==> src/rtl/mac_seq.sv <==
// mac_seq: sequences a signed 8-bit dot product over two operand vectors held
// in an external memory, driving an external registered MAC unit.
// Optional build macro MAC_SEQ_SAT_EN: clamp the captured result to signed
// 16-bit and expose a sticky 'sat' flag (cleared by the next start).
//
// state   | meaning
// --------+---------------------------------------------------------------
// IDLE    | waiting for start
// CLEAR   | clear MAC accumulator, issue read of element 0
// RUN     | issue reads 1..len-1, accumulate the previous read's data
// DRAIN   | accumulate the final element, no read
// CAPTURE | sample the MAC accumulator into the result register
// DONE    | one-cycle done pulse
module mac_seq #(
    parameter int LEN_W  = 8,
    parameter int ADDR_W = 8
) (
    input  logic                     clk,
    input  logic                     rst,
    input  logic                     start,
    input  logic [LEN_W-1:0]         len,
    input  logic [ADDR_W-1:0]        base_a,
    input  logic [ADDR_W-1:0]        base_b,
    input  logic                     abort,
    output logic                     rd_en,
    output logic [ADDR_W-1:0]        addr_a,
    output logic [ADDR_W-1:0]        addr_b,
    input  logic signed [7:0]        a_data,
    input  logic signed [7:0]        b_data,
    output logic signed [7:0]        mac_a,
    output logic signed [7:0]        mac_b,
    output logic                     mac_en,
    output logic                     mac_clr,
    input  logic signed [25:0]       mac_acc,
    output logic                     busy,
    output logic                     done,
    output logic                     aborted,
`ifdef MAC_SEQ_SAT_EN
    output logic                     sat,
`endif
    output logic signed [25:0]       result
);

    typedef enum logic [2:0] {
        IDLE    = 3'd0,
        CLEAR   = 3'd1,
        RUN     = 3'd2,
        DRAIN   = 3'd3,
        CAPTURE = 3'd4,
        DONE    = 3'd5
    } state_t;

    state_t                  state_q, state_d;
    logic [LEN_W-1:0]        cnt_q, cnt_d;        // reads still to issue after the current one
    logic [ADDR_W-1:0]       addr_a_q, addr_a_d;
    logic [ADDR_W-1:0]       addr_b_q, addr_b_d;
    logic signed [25:0]      result_q, result_d;
    logic                    aborted_q, aborted_d;
    logic signed [25:0]      capture_val;
`ifdef MAC_SEQ_SAT_EN
    logic                    sat_q, sat_d;
    logic                    clamp_hi, clamp_lo;
`endif

    // Value loaded into result in CAPTURE (clamped when saturation is built in).
`ifdef MAC_SEQ_SAT_EN
    always_comb begin
        clamp_hi    = (mac_acc > 26'sd32767);
        clamp_lo    = (mac_acc < -26'sd32768);
        capture_val = mac_acc;
        if (clamp_hi) begin
            capture_val = 26'sd32767;
        end else if (clamp_lo) begin
            capture_val = -26'sd32768;
        end
    end
`else
    always_comb begin
        capture_val = mac_acc;
    end
`endif

    // Next-state and output decode; abort overrides every non-IDLE transition.
    always_comb begin
        state_d   = state_q;
        cnt_d     = cnt_q;
        addr_a_d  = addr_a_q;
        addr_b_d  = addr_b_q;
        result_d  = result_q;
        aborted_d = 1'b0;
`ifdef MAC_SEQ_SAT_EN
        sat_d     = sat_q;
`endif
        rd_en     = 1'b0;
        mac_en    = 1'b0;
        mac_clr   = 1'b0;
        done      = 1'b0;

        case (state_q)
            IDLE: begin
                if (start) begin
`ifdef MAC_SEQ_SAT_EN
                    sat_d = 1'b0;
`endif
                    if (len != '0) begin
                        cnt_d    = len - LEN_W'(1);
                        addr_a_d = base_a;
                        addr_b_d = base_b;
                        state_d  = CLEAR;
                    end else begin
                        result_d = '0;
                        state_d  = DONE;
                    end
                end
            end
            CLEAR: begin
                mac_clr  = 1'b1;
                rd_en    = 1'b1;
                addr_a_d = addr_a_q + ADDR_W'(1);
                addr_b_d = addr_b_q + ADDR_W'(1);
                state_d  = (cnt_q == '0) ? DRAIN : RUN;
            end
            RUN: begin
                rd_en    = 1'b1;
                mac_en   = 1'b1;
                addr_a_d = addr_a_q + ADDR_W'(1);
                addr_b_d = addr_b_q + ADDR_W'(1);
                cnt_d    = cnt_q - LEN_W'(1);
                if (cnt_q == LEN_W'(1)) begin
                    state_d = DRAIN;
                end
            end
            DRAIN: begin
                mac_en  = 1'b1;
                state_d = CAPTURE;
            end
            CAPTURE: begin
                result_d = capture_val;
`ifdef MAC_SEQ_SAT_EN
                sat_d    = clamp_hi | clamp_lo;
`endif
                state_d  = DONE;
            end
            DONE: begin
                done    = 1'b1;
                state_d = IDLE;
            end
            default: begin
                state_d = IDLE;
            end
        endcase

        if (abort && (state_q != IDLE)) begin
            state_d   = IDLE;
            aborted_d = 1'b1;
            result_d  = result_q;
`ifdef MAC_SEQ_SAT_EN
            sat_d     = sat_q;
`endif
        end
    end

    // State and datapath registers with synchronous reset.
    always_ff @(posedge clk) begin
        if (rst) begin
            state_q   <= IDLE;
            cnt_q     <= '0;
            addr_a_q  <= '0;
            addr_b_q  <= '0;
            result_q  <= '0;
            aborted_q <= 1'b0;
`ifdef MAC_SEQ_SAT_EN
            sat_q     <= 1'b0;
`endif
        end else begin
            state_q   <= state_d;
            cnt_q     <= cnt_d;
            addr_a_q  <= addr_a_d;
            addr_b_q  <= addr_b_d;
            result_q  <= result_d;
            aborted_q <= aborted_d;
`ifdef MAC_SEQ_SAT_EN
            sat_q     <= sat_d;
`endif
        end
    end

    // Operands pass straight from memory to the MAC only while it accumulates.
    always_comb begin
        mac_a = mac_en ? a_data : 8'sd0;
        mac_b = mac_en ? b_data : 8'sd0;
    end

    assign busy    = (state_q != IDLE);
    assign aborted = aborted_q;
    assign addr_a  = addr_a_q;
    assign addr_b  = addr_b_q;
    assign result  = result_q;
`ifdef MAC_SEQ_SAT_EN
    assign sat     = sat_q;
`endif

endmodule

==> config.mk <==
export PLATFORM = asap7
export DESIGN_NAME = mac_seq
export DESIGN_NICKNAME = d
export VERILOG_FILES = /design/src/rtl/mac_seq.sv
export SDC_FILE = /design/constraint.sdc
export NUM_CORES = 1
export LEC_CHECK = 0
export ABC_AREA = 1
export BUFFER_PORTS_ARGS = -buffer_cell BUFx2_ASAP7_75t_R
export CAP_MARGIN = 10
export CORE_AREA = 1.2 1.2 10.9 11.1
export CORNER = BC
export DETAILED_ROUTE_END_ITERATION = 12
export DIE_AREA = 0 0 12.1 12.3
export PLACE_DENSITY = 0.87
export SKIP_LAST_GASP = 1
export SLEW_MARGIN = 40
export SYNTH_ARGS = -nofsm -noshare
export SYNTH_HDL_FRONTEND = slang
export SYNTH_SLANG_ARGS = --single-unit
==> constraint.sdc <==
# times in ps, capacitances in fF
create_clock -name clk -period 300 [get_ports clk]
set_input_delay 15 -clock clk [delete_from_list [all_inputs] [get_ports clk]]
set_output_delay 15 -clock clk [all_outputs]
set_load 0.5 [all_outputs]
## Word level (Yosys, flattened, before mapping)

Cells that the tools add are included.

| cells by class | value |
|---|---|
| multiplexer cells | 24 |
| $add $sub $neg | 4 |
| bitwise operators | 1 |
| reduce and logical (&&, ||, !) cells | 15 |
| equal/unequal tests | 10 |

Operators with widths:

| operator | number |
|---|---|
| two-way mux 8 bit | 8 |
| two-way mux 26 bit | 2 |
| one-hot mux 26 bit (2 select lines) | 1 |
| one-hot mux 8 bit (2 select lines) | 3 |
| adder 8 x 1 -> 8 bit (second input constant) | 2 |
| subtractor 8 x 1 -> 8 bit (second input constant) | 2 |
| one-hot mux 3 bit (5 select lines) | 1 |
| two-way mux 3 bit | 3 |
| equality test 8 x 1 -> 1 bit (second input constant) | 1 |
| logical NOT 8 bit | 1 |
| != test 2 bit (second input constant) | 4 |
| nonzero test 8 bit | 1 |
| equality test 3 x 2 -> 1 bit (second input constant) | 2 |
| equality test 3 bit (second input constant) | 2 |
| two-way mux 1 bit | 6 |
| AND reduction 3 bit | 2 |
| nonzero test 2 bit | 3 |
| OR reduction 2 bit | 3 |
| AND reduction 4 bit | 1 |
| equality test 3 x 1 -> 1 bit (second input constant) | 1 |
| logical NOT 3 bit | 1 |
| nonzero test 3 bit | 1 |
| AND reduction 2 bit | 1 |
| logical AND 1 bit | 1 |
| NOT 1 bit | 1 |

| word-level totals | value |
|---|---|
| output and inout bits | 64 |
| register bits after elaboration | 54 |
| input bits | 70 |
| word-level logic and storage cells | 60 |

## Logic depth before layout (Yosys ltp)

Gate-level depths: netlist (run 1).

| logic depth | value |
|---|---|
| depth in word-level cells | 4 |
| depth in mapped cells | 9 |
| mapped depth without buffers | 8 |

## Worst setup path before layout (run 1)

Ideal clock, no wire load.

| timing path | value |
|---|---|
| path type | reg2reg |
| start point | register state_q[2] |
| end point | register result_q[5] (netlist: result[5]) |
| data arrival time | 169.0 ps |
| library setup time | 15.1 ps |
| slack | 115.9 ps |
| buffers on the path | 2 |
| clock period less this slack | 184.1 ps |
| cell stages (with the launch flop) | 9 |
| cell sequence | DFFHQNx1 > BUFx4f > INVx3 > NOR3x1 > INVx1 > NAND2x1 > BUFx3 > OA21x2 > OA21x2 |

| between the ends | value |
|---|---|
| longest elaborated chain between the ends | 4 |
| elaborated cells between the ends (all ways) | 10 |

Ends and longest elaborated chain:

| element | line | text |
|---|---|---|
| from (decl) | 53 | `state_t state_q, state_d;` |
| from (signal assigned) | 176 | `state_q <= state_d;` |
| parallel branches: the longest is 4 deep, another holds AND reduction 4 bit | -- |  |
| to (signal assigned) | 180 | `result_q <= result_d;` |
| to (decl) | 57 | `logic signed [25:0] result_q, result_d;` |

Several ways; the timed one is not identified.
A chain may end at the register's enable or synchronous reset.

## Final worst setup path (run 1)

| timing path | value |
|---|---|
| start point | register state_q[1] |
| end point | output rd_en |

| between the ends | value |
|---|---|
| longest elaborated chain between the ends | 3 |
| elaborated cells between the ends (all ways) | 4 |

Ends and longest elaborated chain:

| element | line | text |
|---|---|---|
| equality test 3 x 2 -> 1 bit / equality test 3 x 1 -> 1 bit (equally long branches) | 99 | `case (state_q)` |
| OR reduction 2 bit (no line) (*) | -- |  |
| two-way mux 1 bit (*) | 99 |  |
| to (decl) | 25 | `output logic rd_en,` |

Mark *: on every way between the ends. The rest lies on a longest branch, timed or not.

==> reports/metrics.yaml, run 1 <==
yosys:
  synth.area.top_cells: "DFFHQNx1, OA21x2, AND2x2, NOR2x1, AOI21x1"
  synth_nets: 510
  syn_area_um2: 52.28
  synth_cell_type_count: 30
  ys_ff_latch: 54
  yosys.area.top_type: "DFFHQNx1"
  syn_area_per_cell_um2: 0.1188
  ys_seq_area_share_pct: 30.12
  synthCells: 440
  netlist.area_leader.share_pct: 30.12
  yosys_warnings: 1
sta:
  timing.final.crit_share_pct: 87.62
  finalCriticalPeriod_ps: 262.9
  fin_setup_tns_ps: 0
  grt_setup_unrepaired: "false"
  tightestPinTransition_ps: 130.6
  relSlewSlack_pct: 59.19
  holdWs_ps: 4.174
  finClkSkew_ps: 3.538
  fmax_mhz: 3804
  finalHoldViolCount: 0
  setup_viol: 0
  slew_viol_final: 0
drt:
  viasPerCell: 6.162
  vias: 4178
  drt_pass1_iterations: 3
  antenna_left: 0
  wl_um: 1157
  drc: 0
  drt-initial-drc-count: 80
  wl_per_cell_um: 1.706
finish:
  final_common_cell: "BUFx2"
  final_util_pct: 70.80
  antennaDiodeCount: 0
  fin_nets: 675
  stdcell_area_um2: 66.15
  layout_common_cells: "BUFx2, INVx1, OA21x2"
  fillCellCount: 476
  syn_to_final_growth_pct: 26.52
  drive_gt1_share_pct: 52.97
clock_tree:
  numCtsBuffers: 5
  hold_buffers: 43
  cts.sinks: 54
  cts_tree: "built"
  root_buffer: "BUFx2"
  cts_htree_levels: 2
  cts_setup_buffers: 0
  clock_path_buffers: 2
  ctsResizeCount: 0
  clk_pin_slew_ps: 36
  clkLatencyLatePin_ps: 43
pwr:
  p_leak_uw: 0.04254
  total_power_uw: 1393
  peakVddDrop_v: 0.006218
  p_per_area_nw_per_um2: 21050
job:
  maxCapViolations: 0
die:
  die_h_um: 12.30
  die_w_um: 12.10
  initial_core_util_pct: 55.96
  fp.coreArea_um2: 93.43
  ios: 134
  die-area_um2: 148.8
  rows: 36
setup_path:
  worst_path_max_delay_cell: "DFFHQNx1"
  critPathRequiredTime_ps: 285
  path_cells: "INVx2, NAND2x2, INVx2, NOR2x1, INVx1, BUFx2"
  cpLargestDelayFamily: "buffers and inverters"
  crit_buf_inv: 4
  crit_top_cell: "INVx2"
  slowest_delay_ps: 62
  crit_path_start_kind: "flop"
  cp_max_fo: 19
  crit_type: "reg2out"
  worst_ep_arrival_time_ps: 248
  end_kind: "output pin"
global_routing:
  grt_pass1_vias: 4154
  grt_usage_pct: 9.429
  grt_max_degree: 30
  grt_overflow: 0
  grt_first_pass_wirelength_um: 1892
worst_hold_path:
  hold_path.class: "in2reg"
placement:
  finalWeightedCongestion: 0.5262
  dp.final_hpwl_um: 863.2
  io_buffers: 133
  place_area_um2: 62.17
status:
  outcome: "complete, no violations"
## layer usage
layer / wire [um] / track usage (%) / vias up / part of all wire, %
M7: 0 / 0 / - / 0
M6: 0 / 0 / 0 / 0
M5: 56 / 2.749 / 0 / 4.8
M4: 96 / 2.304 / 73 / 8.3
M3: 558 / 19.54 / 237 / 48
M2: 446 / 21.08 / 2132 / 39
M1: - / - / 1736 / -
## cells by family after synthesis
logic type / Yosys count / synth area share (%)
and+or+nand+nor: 156 / 29.22
buffers and inverters: 87 / 9.983
DFF: 54 / 30.12
xor gates and xnor gates: 12 / 3.681
AOI/OAI and AO/OA: 131 / 26.99
## synth_stat cells
library cell,number
INVx3,1
DFFHQNx1,54
AND3x1,25
AOI211x1,9
OA21x2,57
NOR3x2,2
NAND3x1,3
AND4x1,1
BUFx2,13
NOR2x2,4
OAI21x1,12
INVx4,1
AOI21x1,23
NAND2x2,7
AND2x4,1
NAND2x1,27
NOR3x1,4
BUFx3,7
INVx1,58
AND2x2,41
AO21x1,29
INVx2,3
NOR2x1,40
BUFx6f,1
BUFx4f,1
BUFx12f,2
OR2x2,1
AO21x2,1
XOR2x2,10
XNOR2x2,2
## worst paths after layout
kind,from,to,slack (ps),cells past startpoint
worst max-delay path,state_q[1],rd_en,37,6
worst min-delay path,len[0],cnt_q[0],4,5
worst max register to register,state_q[1],addr_b[1],57,8
worst min register to register,addr_b[7],addr_b[7],38,1
## metrics by stage
stage / setup slack (ps) / instances
4_1_cts: 38.84 / 677
3_5_place_dp: 66.86 / 626
3_3_place_gp: 70.91 / 626
6_report: 37.14 / 678
2_1_floorplan: 115.9 / 440
5_1_grt: 26.23 / 678
## power by group
part / switching (uW) / total, uW / internal (uW) / leakage (uW)
clock network: 91.5 / 145 / 53.3 / 0.000571
logic: 460 / 808 / 348 / 0.0332
registers: 66.0 / 440 / 374 / 0.00880
## sequential cells by signal (all words and copies together) (netlist names)
signal and flops:
aborted 1, addr_a 8, addr_b 8, cnt_q 8
result 26, state_q 3
## tightest hold or removal path, cell delays in order
cell and delay (ps):
BUFx2 13, NAND2x1 6, OA21x2 11, NAND2x1 9, AOI21x1 7
## final cells by class
type,instances,area [um^2],area share (%)
multi-input combinational,299,31.32,47.34
sequential,54,15.75,23.80
timing repair buffer,182,13.34,20.17
inverter,63,2.872,4.342
tap,72,2.100,3.174
clock buffer,7,0.6707,1.014
clock inverter,1,0.1021,0.1543
Note: power is estimated with default switching activity, not from simulation.
==> run 2: changes to the inputs <==
--- a/config.mk
+++ b/config.mk
@@ -8,11 +8,13 @@
 export ABC_AREA = 1
 export BUFFER_PORTS_ARGS = -buffer_cell BUFx2_ASAP7_75t_R
 export CAP_MARGIN = 10
-export CORE_AREA = 1.2 1.2 10.9 11.1
+export CELL_PAD_IN_SITES_DETAIL_PLACEMENT = 1
+export CELL_PAD_IN_SITES_GLOBAL_PLACEMENT = 2
+export CORE_AREA = 1.2 1.2 13.8 14
 export CORNER = BC
 export DETAILED_ROUTE_END_ITERATION = 12
-export DIE_AREA = 0 0 12.1 12.3
-export PLACE_DENSITY = 0.87
+export DIE_AREA = 0 0 15 15.2
+export PLACE_DENSITY_LB_ADDON = 0.1
 export SKIP_LAST_GASP = 1
 export SLEW_MARGIN = 40
 export SYNTH_ARGS = -nofsm -noshare
==> run 2 against run 1 <==
Compared with the run above: first-iteration DRC count is 41% lower; sequential cell count stayed put; clock skew hardly changed; die area is 53% higher; non-clock buffer count stayed put; sequential power hardly changed; worst setup slack worse by 3.1 ps.
==> reports/metrics.yaml, run 2 (synthesis gave the netlist of run 1 again) <==
status:
  outcome: "complete, no violations"
pwr:
  p_per_area_nw_per_um2: 21030  # -0.12%
  combPwrFrac_pct: 57.8  # -0.2 points
  p_leak_uw: 0.04261  # +0.17%
  switching_share_pct: 44.04  # -0.29 points
  peakVddDrop_v: 0.004356  # -30%
  seqPwrFrac_pct: 31.2  # -0.4 points
  switchingPower_uw: 618.7  # +0.23%
  clkPwrFrac_pct: 11.0  # +0.6 points
  internal_power_uw: 786.2  # +1.4%
clock_tree:
  hold_buffers: 44  # +2.3%
  ctsResizeCount: 0  # unchanged
  cts.sinks: 54  # unchanged
  clkLatencyLatePin_ps: 46  # +3 ps
  cts_setup_buffers: 0  # unchanged
  root_buffer: "BUFx4"
  numCtsBuffers: 5  # unchanged
  clk_pin_slew_ps: 23  # -13 ps
  cts_tree: "built"
  clock_path_buffers: 2  # unchanged
  cts_htree_levels: 2  # unchanged
setup_path:
  crit_path_start_kind: "flop"
  slowest_delay_ps: 59  # -3 ps
  crit_top_cell: "INVx2"
  cpLargestDelayFamily: "buffers and inverters"
  worst_path_max_delay_cell: "DFFHQNx1"
  end_kind: "output pin"
  crit_buf_inv: 4  # unchanged
  path_cells: "INVx2, NAND2x2, INVx2, NOR2x1, INVx1, BUFx2"
  critPathRequiredTime_ps: 285  # about the same
  cp_max_fo: 19  # unchanged
  worst_ep_arrival_time_ps: 251  # +3 ps
  crit_type: "reg2out"
global_routing:
  grt_first_pass_wirelength_um: 2054  # +8.6%
  grt_usage_pct: 6.915  # -2.5 points
  grt_max_degree: 30  # unchanged
  grt_pass1_vias: 4208  # +1.3%
  grt_overflow: 0  # unchanged
drt:
  antenna_left: 0  # unchanged
  viasPerCell: 5.970  # -3.1%
  vias: 4167  # -0.26%
  wl_per_cell_um: 1.842  # +8.0%
  drt_pass1_iterations: 2  # -1
  drt-initial-drc-count: 47  # -41%
  wl_um: 1286  # +11%
  drc: 0  # unchanged
finish:
  syn_to_final_growth_pct: 27.80
  fin_nets: 675  # unchanged
  layout_common_cells: "BUFx2, INVx1, OA21x2"
  largest_reg_flops: 26  # unchanged
  final_cells: 698  # +2.9%
  final_common_cell: "BUFx2"
  drive_gt1_share_pct: 52.97  # unchanged
  antennaDiodeCount: 0  # unchanged
sta:
  finClkSkew_ps: 3.524  # -0.01465 ps
  grt_setup_unrepaired: "false"
  relSlewSlack_pct: 57.03  # -2.2 points
  finalHoldViolCount: 0  # unchanged
  slew_viol_final: 0  # unchanged
  setup_viol: 0  # unchanged
  fmax_mhz: 3760  # -1.2%
  fin_setup_tns_ps: 0  # unchanged
  timing.final.crit_share_pct: 88.66  # +1.0 points
  tightestPinTransition_ps: 137.5  # +6.909 ps
  finalCriticalPeriod_ps: 266.0  # +3.122 ps
placement:
  dp_cells: 646  # +3.2%
  io_buffers: 133  # unchanged
  finalWeightedCongestion: 0.5367  # +2.0%
  dp.final_hpwl_um: 944.9  # +9.5%
die:
  rows: 46  # +28%
  die-area_um2: 228.0  # +53%
  die_h_um: 15.20  # +24%
  die_w_um: 15  # +24%
  initial_core_util_pct: 33.60  # -22 points
  fp.coreArea_um2: 155.6  # +67%
  ios: 134  # unchanged
job:
  maxCapViolations: 0  # unchanged
worst_hold_path:
  hold_path.class: "in2reg"
[run 2: worst register-to-register path, delay by kind of cell, from the launching register on]
family / cells / stage delay [ps]
buffers and inverters: 3 / 77
flip-flops: 1 / 59
AND/OR/NAND/NOR: 3 / 54
AO/OA/AOI/OAI: 2 / 37
[run 2: path summary, 6_finish.rpt]
| kind | from | to | slack, ps | cells after the start |
|---|---|---|---|---|
| worst min register to register | addr_a[7] | addr_a[7] | 37 | 1 |
| worst max register to register | state_q[1] | addr_b[6] | 60 | 8 |
| worst max-delay path | state_q[1] | rd_en | 34 | 6 |
| worst min-delay path | len[0] | cnt_q[0] | 3 | 5 |
[run 2: area by class of cell]
cell class	count	area [um^2]
Multi-Input combinational cell	299	31.32
Timing Repair Buffer	182	13.34
Fill cell	1134	88.78
Tap cell	92	2.683
Inverter	63	2.872
Sequential cell	54	15.75
Clock buffer	8	0.8602
[run 2: power by group through the flow]
stage	Combinational (uW)	Sequential, uW	Clock [uW]
2_1_floorplan	713	440	0
6_report	812	438	155
5_1_grt	861	444	166
4_1_cts	823	439	160
3_3_place_gp	804	451	0
3_5_place_dp	808	451	0
[run 2: through the flow]
stage                     worst slack (ps)  power [uW]  cell area [um^2]  hold slack [ps]  utilization, %
final                                34.02        1405             66.82            2.692           42.94
after global routing                 19.39        1470             66.82            2.595           42.94
after detailed placement             65.04        1259             62.75            33.06           40.33
after global placement               67.82        1255             62.75            33.00           40.33
after CTS                            34.29        1422             66.82            1.368           42.94
after floorplan                      115.9        1153             52.28            15.01               -
[run 2: routing by layer]
layer / global-route usage (%) / vias up / wire length [um]
M3: 13.90 / 179 / 592
M6: 0 / 0 / 0
M5: 3.090 / 0 / 86
M2: 14.76 / 2170 / 529
M7: 0 / - / 0
M1: - / 1736 / -
M4: 1.916 / 82 / 77
